## src/rtl/icache_pkg.sv

```systemverilog
// Shared types, default geometry and helpers for the instruction cache refill path.
package icache_pkg;

    // Refill sequencer states
    typedef enum logic [1:0] {
        IDLE,
        REQ,
        WAIT,
        WRITE
    } state_e;

    // Default geometry: 4 words of 32 bits per line
    localparam int unsigned LINE_WORDS = 4;
    localparam int unsigned WORD_BITS  = 32;
    localparam int unsigned WORD_BYTES = WORD_BITS / 8;
    localparam int unsigned OFFSET_W   = $clog2(LINE_WORDS * WORD_BYTES);

    // Clear the byte-offset-within-line bits of an address
    function automatic logic [31:0] align_line(input logic [31:0] addr,
                                               input int unsigned offset_w);
        logic [31:0] mask;
        mask = ~((32'd1 << offset_w) - 32'd1);
        return addr & mask;
    endfunction

endpackage

```

## src/rtl/icache_fill_buffer.sv

```systemverilog
// Line assembly buffer: one word written per beat, whole line presented flat.
module icache_fill_buffer
    import icache_pkg::*;
#(
    parameter int unsigned N_CACHELINE_LENGTH = LINE_WORDS,
    parameter int unsigned BITSIZE            = WORD_BITS,
    localparam int unsigned BEAT_W = (N_CACHELINE_LENGTH > 1) ? $clog2(N_CACHELINE_LENGTH) : 1,
    localparam int unsigned LINE_W = BITSIZE * N_CACHELINE_LENGTH
) (
    input  logic              clk,
    input  logic              reset_i,
    input  logic              we_i,
    input  logic [BEAT_W-1:0] beat_i,
    input  logic [BITSIZE-1:0] wdata_i,
    output logic [LINE_W-1:0] line_o
);

    logic [LINE_W-1:0] line_q;

    // Store the incoming beat into its word slot; word 0 occupies the low bits
    always_ff @(posedge clk) begin
        if (reset_i) begin
            line_q <= '0;
        end else if (we_i) begin
            line_q[beat_i*BITSIZE +: BITSIZE] <= wdata_i;
        end
    end

    assign line_o = line_q;

endmodule

```

## src/rtl/icache_refill_ctrl.sv

```systemverilog
// Instruction cache miss handler: detects misses, fetches a line beat by beat over a
// req/gnt/rvalid port and writes it into a round-robin victim line.
module icache_refill_ctrl
    import icache_pkg::*;
#(
    parameter int unsigned N_CACHELINE_LENGTH = LINE_WORDS,
    parameter int unsigned N_CACHELINES       = 8,
    parameter int unsigned BITSIZE            = WORD_BITS
) (
    input  logic                                  clk,
    input  logic                                  reset_i,
    input  logic                                  cpu_req_i,
    input  logic [31:0]                           cpu_addr_i,
    input  logic [N_CACHELINES-1:0]               hit_vec_i,
    output logic                                  cpu_stall_o,
    output logic [31:0]                           line_addr_o,
    output logic [N_CACHELINES-1:0]               store_o,
    output logic [BITSIZE*N_CACHELINE_LENGTH-1:0] line_data_o,
    output logic                                  mem_req_o,
    output logic [31:0]                           mem_addr_o,
    input  logic                                  mem_gnt_i,
    input  logic                                  mem_rvalid_i,
    input  logic [BITSIZE-1:0]                    mem_rdata_i,
    output logic [31:0]                           miss_cnt_o
);

    localparam int unsigned BYTES_PER_WORD = BITSIZE / 8;
    localparam int unsigned LINE_OFFSET_W  = $clog2(N_CACHELINE_LENGTH * BYTES_PER_WORD);
    localparam int unsigned BEAT_W   = (N_CACHELINE_LENGTH > 1) ? $clog2(N_CACHELINE_LENGTH) : 1;
    localparam int unsigned VICTIM_W = (N_CACHELINES > 1) ? $clog2(N_CACHELINES) : 1;
    localparam logic [BEAT_W-1:0] LAST_BEAT = BEAT_W'(N_CACHELINE_LENGTH - 1);
    localparam logic [N_CACHELINES-1:0] ONE_HOT_0 = N_CACHELINES'(1);

    state_e                  state_q;
    logic [31:0]             miss_addr_q;
    logic [BEAT_W-1:0]       beat_q;
    logic [VICTIM_W-1:0]     victim_q;
    logic [31:0]             miss_cnt_q;
    logic                    mem_req_q;
    logic [N_CACHELINES-1:0] store_q;
    logic                    miss;
    logic                    fill_we;

    assign miss    = cpu_req_i & ~(|hit_vec_i);
    assign fill_we = (state_q == WAIT) & mem_rvalid_i;

    // Refill sequencer with registered request and store strobes
    always_ff @(posedge clk) begin
        if (reset_i) begin
            state_q     <= IDLE;
            miss_addr_q <= '0;
            beat_q      <= '0;
            victim_q    <= '0;
            miss_cnt_q  <= '0;
            mem_req_q   <= 1'b0;
            store_q     <= '0;
        end else begin
            unique case (state_q)
                IDLE: begin
                    if (miss) begin
                        miss_addr_q <= align_line(cpu_addr_i, LINE_OFFSET_W);
                        beat_q      <= '0;
                        mem_req_q   <= 1'b1;
                        state_q     <= REQ;
                    end
                end
                REQ: begin
                    if (mem_gnt_i) begin
                        mem_req_q <= 1'b0;
                        state_q   <= WAIT;
                    end
                end
                WAIT: begin
                    if (mem_rvalid_i) begin
                        if (beat_q == LAST_BEAT) begin
                            store_q <= ONE_HOT_0 << victim_q;
                            state_q <= WRITE;
                        end else begin
                            beat_q    <= beat_q + 1'b1;
                            mem_req_q <= 1'b1;
                            state_q   <= REQ;
                        end
                    end
                end
                WRITE: begin
                    store_q  <= '0;
                    // Power-of-two line count lets the pointer wrap on overflow
                    victim_q <= victim_q + 1'b1;
                    if (miss_cnt_q != '1) begin
                        miss_cnt_q <= miss_cnt_q + 32'd1;
                    end
                    state_q <= IDLE;
                end
                default: state_q <= IDLE;
            endcase
        end
    end

    icache_fill_buffer #(
        .N_CACHELINE_LENGTH(N_CACHELINE_LENGTH),
        .BITSIZE           (BITSIZE)
    ) u_fill_buffer (
        .clk    (clk),
        .reset_i(reset_i),
        .we_i   (fill_we),
        .beat_i (beat_q),
        .wdata_i(mem_rdata_i),
        .line_o (line_data_o)
    );

    // Lookup address and stall: live CPU address when idle, latched miss line otherwise
    always_comb begin
        line_addr_o = miss_addr_q;
        cpu_stall_o = 1'b1;
        if (state_q == IDLE) begin
            line_addr_o = align_line(cpu_addr_i, LINE_OFFSET_W);
            cpu_stall_o = miss;
        end
    end

    assign mem_req_o  = mem_req_q;
    assign mem_addr_o = miss_addr_q + 32'(beat_q) * BYTES_PER_WORD;
    assign store_o    = store_q;
    assign miss_cnt_o = miss_cnt_q;

endmodule

```

## config.mk

```make
export PLATFORM = asap7
export DESIGN_NAME = icache_refill_ctrl
export DESIGN_NICKNAME = d
export VERILOG_FILES = /design/src/rtl/icache_pkg.sv /design/src/rtl/icache_fill_buffer.sv /design/src/rtl/icache_refill_ctrl.sv
export SDC_FILE = /design/constraint.sdc
export NUM_CORES = 1
export LEC_CHECK = 0
export ABC_AREA = 1
export BUFFER_PORTS_ARGS = -buffer_cell BUFx3_ASAP7_75t_R
export CORE_MARGIN = 3
export CORE_UTILIZATION = 40
export CORNER = BC
export CTS_CLUSTER_DIAMETER = 5
export DETAILED_ROUTE_END_ITERATION = 8
export PLACE_DENSITY_LB_ADDON = 0.25
export SLEW_MARGIN = 30
export SYNTH_ARGS = -nofsm -noshare
export SYNTH_HDL_FRONTEND = slang
export SYNTH_SLANG_ARGS = --single-unit
```

## constraint.sdc

```tcl
# times in ps, capacitances in fF
create_clock -name clk -period 230 [get_ports clk]
set_clock_uncertainty 10 [all_clocks]
set_input_delay 46 -clock clk [delete_from_list [all_inputs] [get_ports clk]]
set_output_delay 46 -clock clk [all_outputs]
set_load 1 [all_outputs]
```

; ---- Word-level counts from Yosys, hierarchy flattened
; Index checks and enable logic that the tools add are counted.
[op_classes]
n_reduce_logical = 11
bitwise = 3
mul = 0
magnitude_cmp = 0
n_eq_ne = 10
n_addsub = 5
n_mux = 20
n_div = 0
n_shift = 3
[op_table]
columns = cell, count
row1 = $bwmux 128, 1
row2 = $shift 32x34->128 const A, 1
row3 = $shiftx 32x34->128, 1
row4 = $neg 7->34, 1
row5 = $add 32x1->32 const B, 1
row6 = $add 32x4->32, 1
row7 = $mux 32, 1
row8 = $ne 32x32->1 const B, 1
row9 = $mux 8, 2
row10 = $pmux 8 s2, 1
row11 = $mux 2, 7
row12 = $ne 2x2->1 const B, 4
row13 = $pmux 2 s4, 1
row14 = $reduce_or 8->1, 1
row15 = $shl 1x3->8 const A, 1
row16 = $eq 2x2->1 const B, 3
row17 = $reduce_and 3->1, 2
row18 = $mux 1, 5
row19 = $reduce_and 5->1, 1
row20 = $pmux 2 s2, 1
row21 = $reduce_and 2->1, 2
row22 = $reduce_and 4->1, 1
row23 = $reduce_bool 2->1, 2
row24 = $add 3x1->3 const B, 1
row25 = 8 further kinds, 9
[word_totals]
latchBits = 0
memories = 0
ram_bits = 0
out_inout_bits = 234
mem_bits_ro = 0
register_bits = 204
input_bits = 77

; ---- Longest topological paths before layout
; Gate-level depths: netlist of the first run.
[logic_depth]
ltp_word = 5
depth_mapped = 9

; ---- Hierarchy
; From an unflattened synthesis of the first run, not the netlist that was laid out.
[hier_totals]
hier_cells = 1400
area_unflattened_um2 = 168.078
[by_module_without_submodules]
columns = module, area_each_um2, cells_each, n_inst
row1 = icache_fill_buffer, 96.534, 764, 1
row2 = icache_refill_ctrl, 71.544, 636, 1

; ---- Least setup slack after synthesis of the first run
; No wires, ideal clock.
[synth_path]
kind = register -> output
from = register state_q[0]
to = output port line_addr_o[19]
n_path_buf = 2
arrival_ps = 163.9
slack_ps = 10.1
stages_incl_launch_ff = 6
required_time_ps = 174.0
path_cell_list = DFFHQNx1 AND2x2 BUFx2 BUFx2 NOR2x1 AO21x1
[synth_via]
elab_chain_len = 2
[synth_lines]
columns = element, line_no
row1 = start: declaration, icache_refill_ctrl.sv:34  ; state_e state_q;
row2 = start signal: assignment, icache_refill_ctrl.sv:50  ; state_q <= IDLE;
row3 = start signal: assignment, icache_refill_ctrl.sv:64  ; state_q <= REQ;
row4 = start signal: assignment, icache_refill_ctrl.sv:70  ; state_q <= WAIT;
row5 = $logic_not 2->1, icache_refill_ctrl.sv:115  ; if (state_q == IDLE) begin
row6 = $mux 32, icache_refill_ctrl.sv:115
row7 = end: declaration, icache_refill_ctrl.sv:16  ; output logic [31:0] line_addr_o,
; Every way passes these cells.

; ---- Worst setup path after layout of the first run
[layout_path]
from = register state_q[0]
to = output port line_addr_o[16]
; The elaborated chain is that of the path after synthesis.

==> results of run 1 <==
## worst max-delay path by stage
stage | endpoint | startpoint | cells past startpoint
2_1_floorplan | line_addr_o[19] | state_q[0] | 5
3_3_place_gp | miss_cnt_o[3] | miss_cnt_o[0] | 8
3_5_place_dp | miss_cnt_o[3] | miss_cnt_o[0] | 8
4_1_cts | line_addr_o[16] | state_q[0] | 5
5_1_grt | line_addr_o[22] | state_q[0] | 5
6_report | line_addr_o[16] | state_q[0] | 5
## power breakdown
part | switching, mW | internal (mW) | leakage [nW] | total [mW]
clock | 0.602 | 1.14 | 9.30 | 1.74
combinational | 0.540 | 0.543 | 95.8 | 1.08
sequential | 0.0258 | 1.46 | 33.7 | 1.49
## metrics by stage
| step | area, µm² | setup TNS [ps] |
|---|---|---|
| after floorplan | 145 | 0 |
| after global placement | 176 | 0 |
| after detailed placement | 176 | 0 |
| after CTS | 195 | -1152 |
| after global routing | 196 | -1078 |
| final | 196 | -767 |
## cells in the mapped netlist
library cell and n:
AND2x2 18, AND3x1 14, AND4x1 4, AO21x1 31
AOI211x1 6, AOI21x1 55, BUFx12f 1, BUFx2 56
BUFx3 8, BUFx4f 2, BUFx6f 6, DFFHQNx1 204
INVx1 282, INVx2 2, INVx3 1, NAND2x1 192
NAND2x2 11, NAND3x1 8, NAND3x2 1, NOR2x1 99
NOR2x2 8, NOR3x1 6, OA211x2 128, OA21x2 47
OAI21x1 20, OR2x2 1, OR3x1 2, OR4x1 1
TIELOx1 1, XOR2x2 2
## area by class of cell
class                   count  area share
flip-flops and latches    204       0.303
tie cells                   6     0.00134
multi-input cells         654       0.341
clock buffers              55      0.0501
inverters                 285      0.0641
clock inverters             9     0.00386
repair buffers            487       0.216
well taps                 138      0.0205
## state kept, by name, summed over array words and instances, names as in the netlist
| register | count |
|---|---|
| u_fill_buffer.line_o | 128 |
| miss_cnt_o | 32 |
| miss_addr_q | 28 |
| store_o | 8 |
| victim_q | 3 |
| beat_q | 2 |
| state_q | 2 |
| mem_req_o | 1 |
## timing repair
action                                 4_1_cts  5_1_grt
gates cloned                                 0        1
hold buffers                               121        1
setup buffers                                1        7
setup endpoints to repair                   29       33
endpoints found under the hold margin      119        1
pin swaps                                    1        1
resized for setup                            4        4
## routing by layer
| metal | up-vias | wire length (µm) |
|---|---|---|
| M7 | - | 0 |
| M6 | 0 | 0 |
| M5 | 0 | 316 |
| M4 | 219 | 501 |
| M3 | 605 | 1790 |
| M2 | 5827 | 1420 |
| M1 | 4684 | - |
## logic make-up after synthesis
family          count (synthesis)  synth area share
simple gates                  365             0.237
buf+inv                       358             0.129
compound gates                287             0.222
flops                         204             0.410
xor+xnor                        2           0.00221
other cells                     1          0.000301
## worst max-delay path: cells and delay by family, from the launching register on
kind                   cells  cell delay, ps
DFF                        1              45
and+or+nand+nor            2              31
AOI/OAI and AO/OA          1              17
buffers and inverters      2              31
==> results.ini, run 1 <==
[clocking]
cts_tree = built
clk_latency_ps = 72
cts_root_buf = BUFx4
path_clk_slew_ps = 11
ctsHtreeMaxLevel = 2
cts_inserted_buffers = 35
cts.sinks = 204
cts_buffer_depth = 3

[outcome]
status = finished with violations
violations = negative setup slack

[cells_and_area]
final_common_cell = BUFx3
instances_no_fill = 1838
multi_input_area_um2 = 67.0
mostFrequentLayoutCells = 343 x BUFx3, 280 x INVx1, 202 x DFFHQNx1, 192 x NAND2x1, 128 x OA211x2
fin_nets = 1750
syn_to_final_growth_pct = 35.2
regArea_um2 = 59.5
layout-drive-gt1-share = 0.456
utilization = 0.554
insertedDiodeCount = 0
fillers = 1902

[synthesis]
netlist_area_um2 = 145
synth_seq_cells = 204
synth_warnings = 1
synth_area_leaders = DFFHQNx1 41%, NAND2x1 12%, OA211x2 10%
ys_seq_area_frac = 0.410
syn-instance-count = 1217
synth_top_area_frac = 0.410
synthDistinctLibCells = 30
yosys.area.top_type = DFFHQNx1
synth.avg_cell_area_um2 = 0.119

[hold_path]
hp-class = primary input to flop
holdPathEnd = u_fill_buffer.line_o[122]
whs_path_depth = 4
hp-start = mem_rdata_i[26]

[worst_setup_path]
reg2reg_slack_ps = 6
crit_path_start_kind = flop
cp_cell_sequence = AND2x4 -> BUFx12f -> NOR2x1 -> AO21x1 -> BUFx3
ff2ff_path_depth = 7
critPathMaxFanout = 13
cp_data_arrival_time_ps = 203
crit_path_end_kind = output port
cpPeakStageDelay_ps = 45
r2r-start = state_q[0]
crit_type = flop to output port
cp_slowest_cell = DFFHQNx2
r2r-end = u_fill_buffer.line_o[71]
crit_required_ps = 174

[sta]
fmax_mhz = 3860
setup_violations = 29
worst_pin_slew_ps = 117
grt_setup_unrepaired = true
fin_crit_sh = 1.13
drv_slew = 0
max-slew-margin-rel = 0.636
hold_viol = 0
finalWorstSetupSlack_ps = -29.0
fin_hold_ws_ps = 7.37
fin_crit_ps = 259

[grt]
use_m2 = 0.146
grt_pass1_wl_um = 5950
grt_max_degree = 43
track_usage = 0.0752
grt_pass1_vias = 10700
grtUsagem4 = 0.0458
grt_overflow = 0
top_usage_layer = M2
m3_usage = 0.145

[job]
maxCapViolations = 0

[floorplan]
row_count = 69
fp.dieH_um = 25.0
ios = 311
core_area_um2 = 354
dieArea_um2 = 627
die_w_um = 25.0
start_util = 0.410

[drt]
via_per_inst = 6.17
dr.pass1.iters = 4
wl_per_cell_um = 2.19
dr_total_vias = 11300
drc = 0
ant_nets = 0
wl_um = 4020
first_iter_violations = 200

[pwr]
power.leakage_nw = 139
total_power_mw = 4.31
irDropWorstVdd_mv = 6.50
powerDensity_mw_per_mm2 = 22000

[placement]
dpl.cell_count = 1643
hpwl_um = 3110
port_buffers = 300
pre_cts_slack_ps = 4.11
gp_congestion = 0.545

Power figures use the tool's default switching activity.
==> run 2: changes to the inputs <==
ABC_AREA = not set   (was 1)
==> results.ini, run 2 <==
[outcome]
status = finished with violations
violations = negative setup slack

[grt]
grt_pass1_wl_um = 6170
use_m2 = 0.163
top_usage_layer = M2
track_usage = 0.0826
grtUsagem4 = 0.0586
grt_pass1_vias = 10600
grt_overflow = 0
m3_usage = 0.149
grt_max_degree = 50

[synthesis]
yosys.area.top_type = DFFHQNx1
synthDistinctLibCells = 32
synth_common_cells = 211 x INVx1, 204 x DFFHQNx1, 166 x OA211x2, 105 x AO21x1, 85 x BUFx2
synth_top_area_frac = 0.449
synth_seq_cells = 204
synthArstFlopShare = 0
ys.flop_type = DFFHQNx1
synth_area_leaders = DFFHQNx1 45%, OA211x2 15%, INVx1 7.0%
ys_seq_area_frac = 0.449
netlist_area_um2 = 133
yosys.cell_count.top_type = INVx1
syn-instance-count = 1066
synth_warnings = 1
synth.avg_cell_area_um2 = 0.124

[sta]
finalWorstSetupSlack_ps = -43.7
drv_slew = 0
fmax_mhz = 3650
hold_viol = 0
fin_crit_sh = 1.19
grt_setup_unrepaired = true
fin_hold_ws_ps = 5.16
fin_crit_ps = 274
max-slew-margin-rel = 0.738
fin_tns_setup_ps = -1155
setup_violations = 29
worst_pin_slew_ps = 83.9

[floorplan]
core_area_um2 = 323
row_count = 66
start_util = 0.410
die_w_um = 24.2
dieArea_um2 = 586
ios = 311
fp.dieH_um = 24.2

[drt]
wl_um = 4210
first_iter_violations = 304
ant_nets = 0
wl_m2_um = 1460
via_per_inst = 6.87
dr.pass1.iters = 4
m3_length_um = 1780
wl_per_cell_um = 2.55
m4_length_um = 658
dr_total_vias = 11400
drc = 0

[hold_path]
hp-class = primary input to flop
hp-start = cpu_addr_i[31]
holdPathEnd = miss_addr_q[31]
whs_path_depth = 4

[cells_and_area]
multi_input_area_um2 = 56.9
syn_to_final_growth_pct = 36.6
insertedDiodeCount = 0
utilization = 0.560
layout-drive-gt1-share = 0.539
final_common_cell = BUFx3
regArea_um2 = 59.5
instances_no_fill = 1653
fillers = 1736
largest_reg_flops = 128
mostFrequentLayoutCells = 364 x BUFx3, 208 x INVx1, 202 x DFFHQNx1, 166 x OA211x2, 106 x BUFx2
fin_nets = 1574

[placement]
hpwl_um = 3090
port_buffers = 300
dpl.cell_count = 1484
gp_congestion = 0.559

[clocking]
cts_tree = built
clk_latency_ps = 76
ctsHtreeMaxLevel = 1
cts_inserted_buffers = 31
cts.sinks = 204
path_clk_slew_ps = 12
cts_buffer_depth = 3
cts_root_buf = BUFx4

[worst_setup_path]
r2r-end = miss_cnt_o[18]
r2r-start = miss_cnt_o[4]
crit_required_ps = 174
crit_path_start_kind = flop
ff2ff_path_depth = 7
crit_path_end_kind = output port
crit_type = flop to output port
reg2reg_slack_ps = 5
critPathMaxFanout = 19
cp_data_arrival_time_ps = 218

[pwr]
irDropWorstVdd_mv = 4.84
powerDensity_mw_per_mm2 = 17100
power.leakage_nw = 138

[job]
maxCapViolations = 0

-- run 2: kinds of logic (layout without fill, tap and decap cells) --
kind of cell / Yosys count / after routing / share of synthesized area
and+or+nand+nor: 215 / 215 / 0.149
xor gates and xnor gates: 4 / 4 / 0.00484
DFF: 204 / 204 / 0.449
AOI/OAI and AO/OA: 337 / 337 / 0.274
other: 1 / 6 / 0.000330
buffers and inverters: 305 / 755 / 0.124
-- run 2: how the worst max path moves through the flow --
stage | slack (ps) | endpoint | depth (start not counted) | from
final | -44 | line_addr_o[12] | 5 | state_q[1]
after global routing | -52 | line_addr_o[17] | 5 | state_q[0]
after CTS | -42 | line_addr_o[16] | 5 | state_q[0]
after detailed placement | 3 | miss_addr_q[15] | 6 | hit_vec_i[4]
after global placement | 5 | miss_addr_q[21] | 6 | hit_vec_i[4]
after floorplan | -8 | miss_cnt_o[18] | 8 | miss_cnt_o[7]
-- run 2: critical path, stage by stage (launching register included) --
cell and delay (ps):
DFFHQNx2 47, NAND2x2 22, BUFx12f 18, OR2x2 18, OA21x2 15, BUFx3 13
-- run 2: layer usage --
| layer | share of wire | vias up |
|---|---|---|
| M1 | - | 4431 |
| M2 | 0.35 | 5968 |
| M3 | 0.42 | 746 |
| M4 | 0.16 | 210 |
| M5 | 0.075 | 4 |
| M6 | 0 | 0 |
| M7 | 0 | - |
-- run 2: what timing repair did --
item / in CTS / in global routing
cloned: 3 / 1
pin swaps: 9 / 4
endpoints found under the setup margin: 30 / 51
hold buffers: 96 / 3
gates resized for setup: 17 / 8
hold endpoints to repair: 177 / 3
setup buffers: 5 / 4
-- run 2: area by class of cell --
cell class / instances / share of cell area
multi-input cells: 556 / 0.314
clock inverters: 13 / 0.00628
inverters: 211 / 0.0514
tie cells: 6 / 0.00145
well taps: 132 / 0.0213
clock buffers: 44 / 0.0405
repair buffers: 487 / 0.236
flip-flops and latches: 204 / 0.329
-- run 2: where the power goes --
part	switching, mW	internal (mW)	leakage, nW
Sequential	0.00274	1.35	33.7
Clock	0.589	0.856	7.23
Combinational	0.127	0.175	97.2
Total	0.719	2.38	138
-- run 2: through the flow --
stage	instance area (µm²)	power (mW)	setup slack, ps
4_1_cts	180	3.11	-42.0
6_report	181	3.10	-43.7
5_1_grt	181	3.18	-51.8
3_5_place_dp	163	1.65	3.48
2_1_floorplan	133	1.53	-8.46
3_3_place_gp	163	1.65	4.81
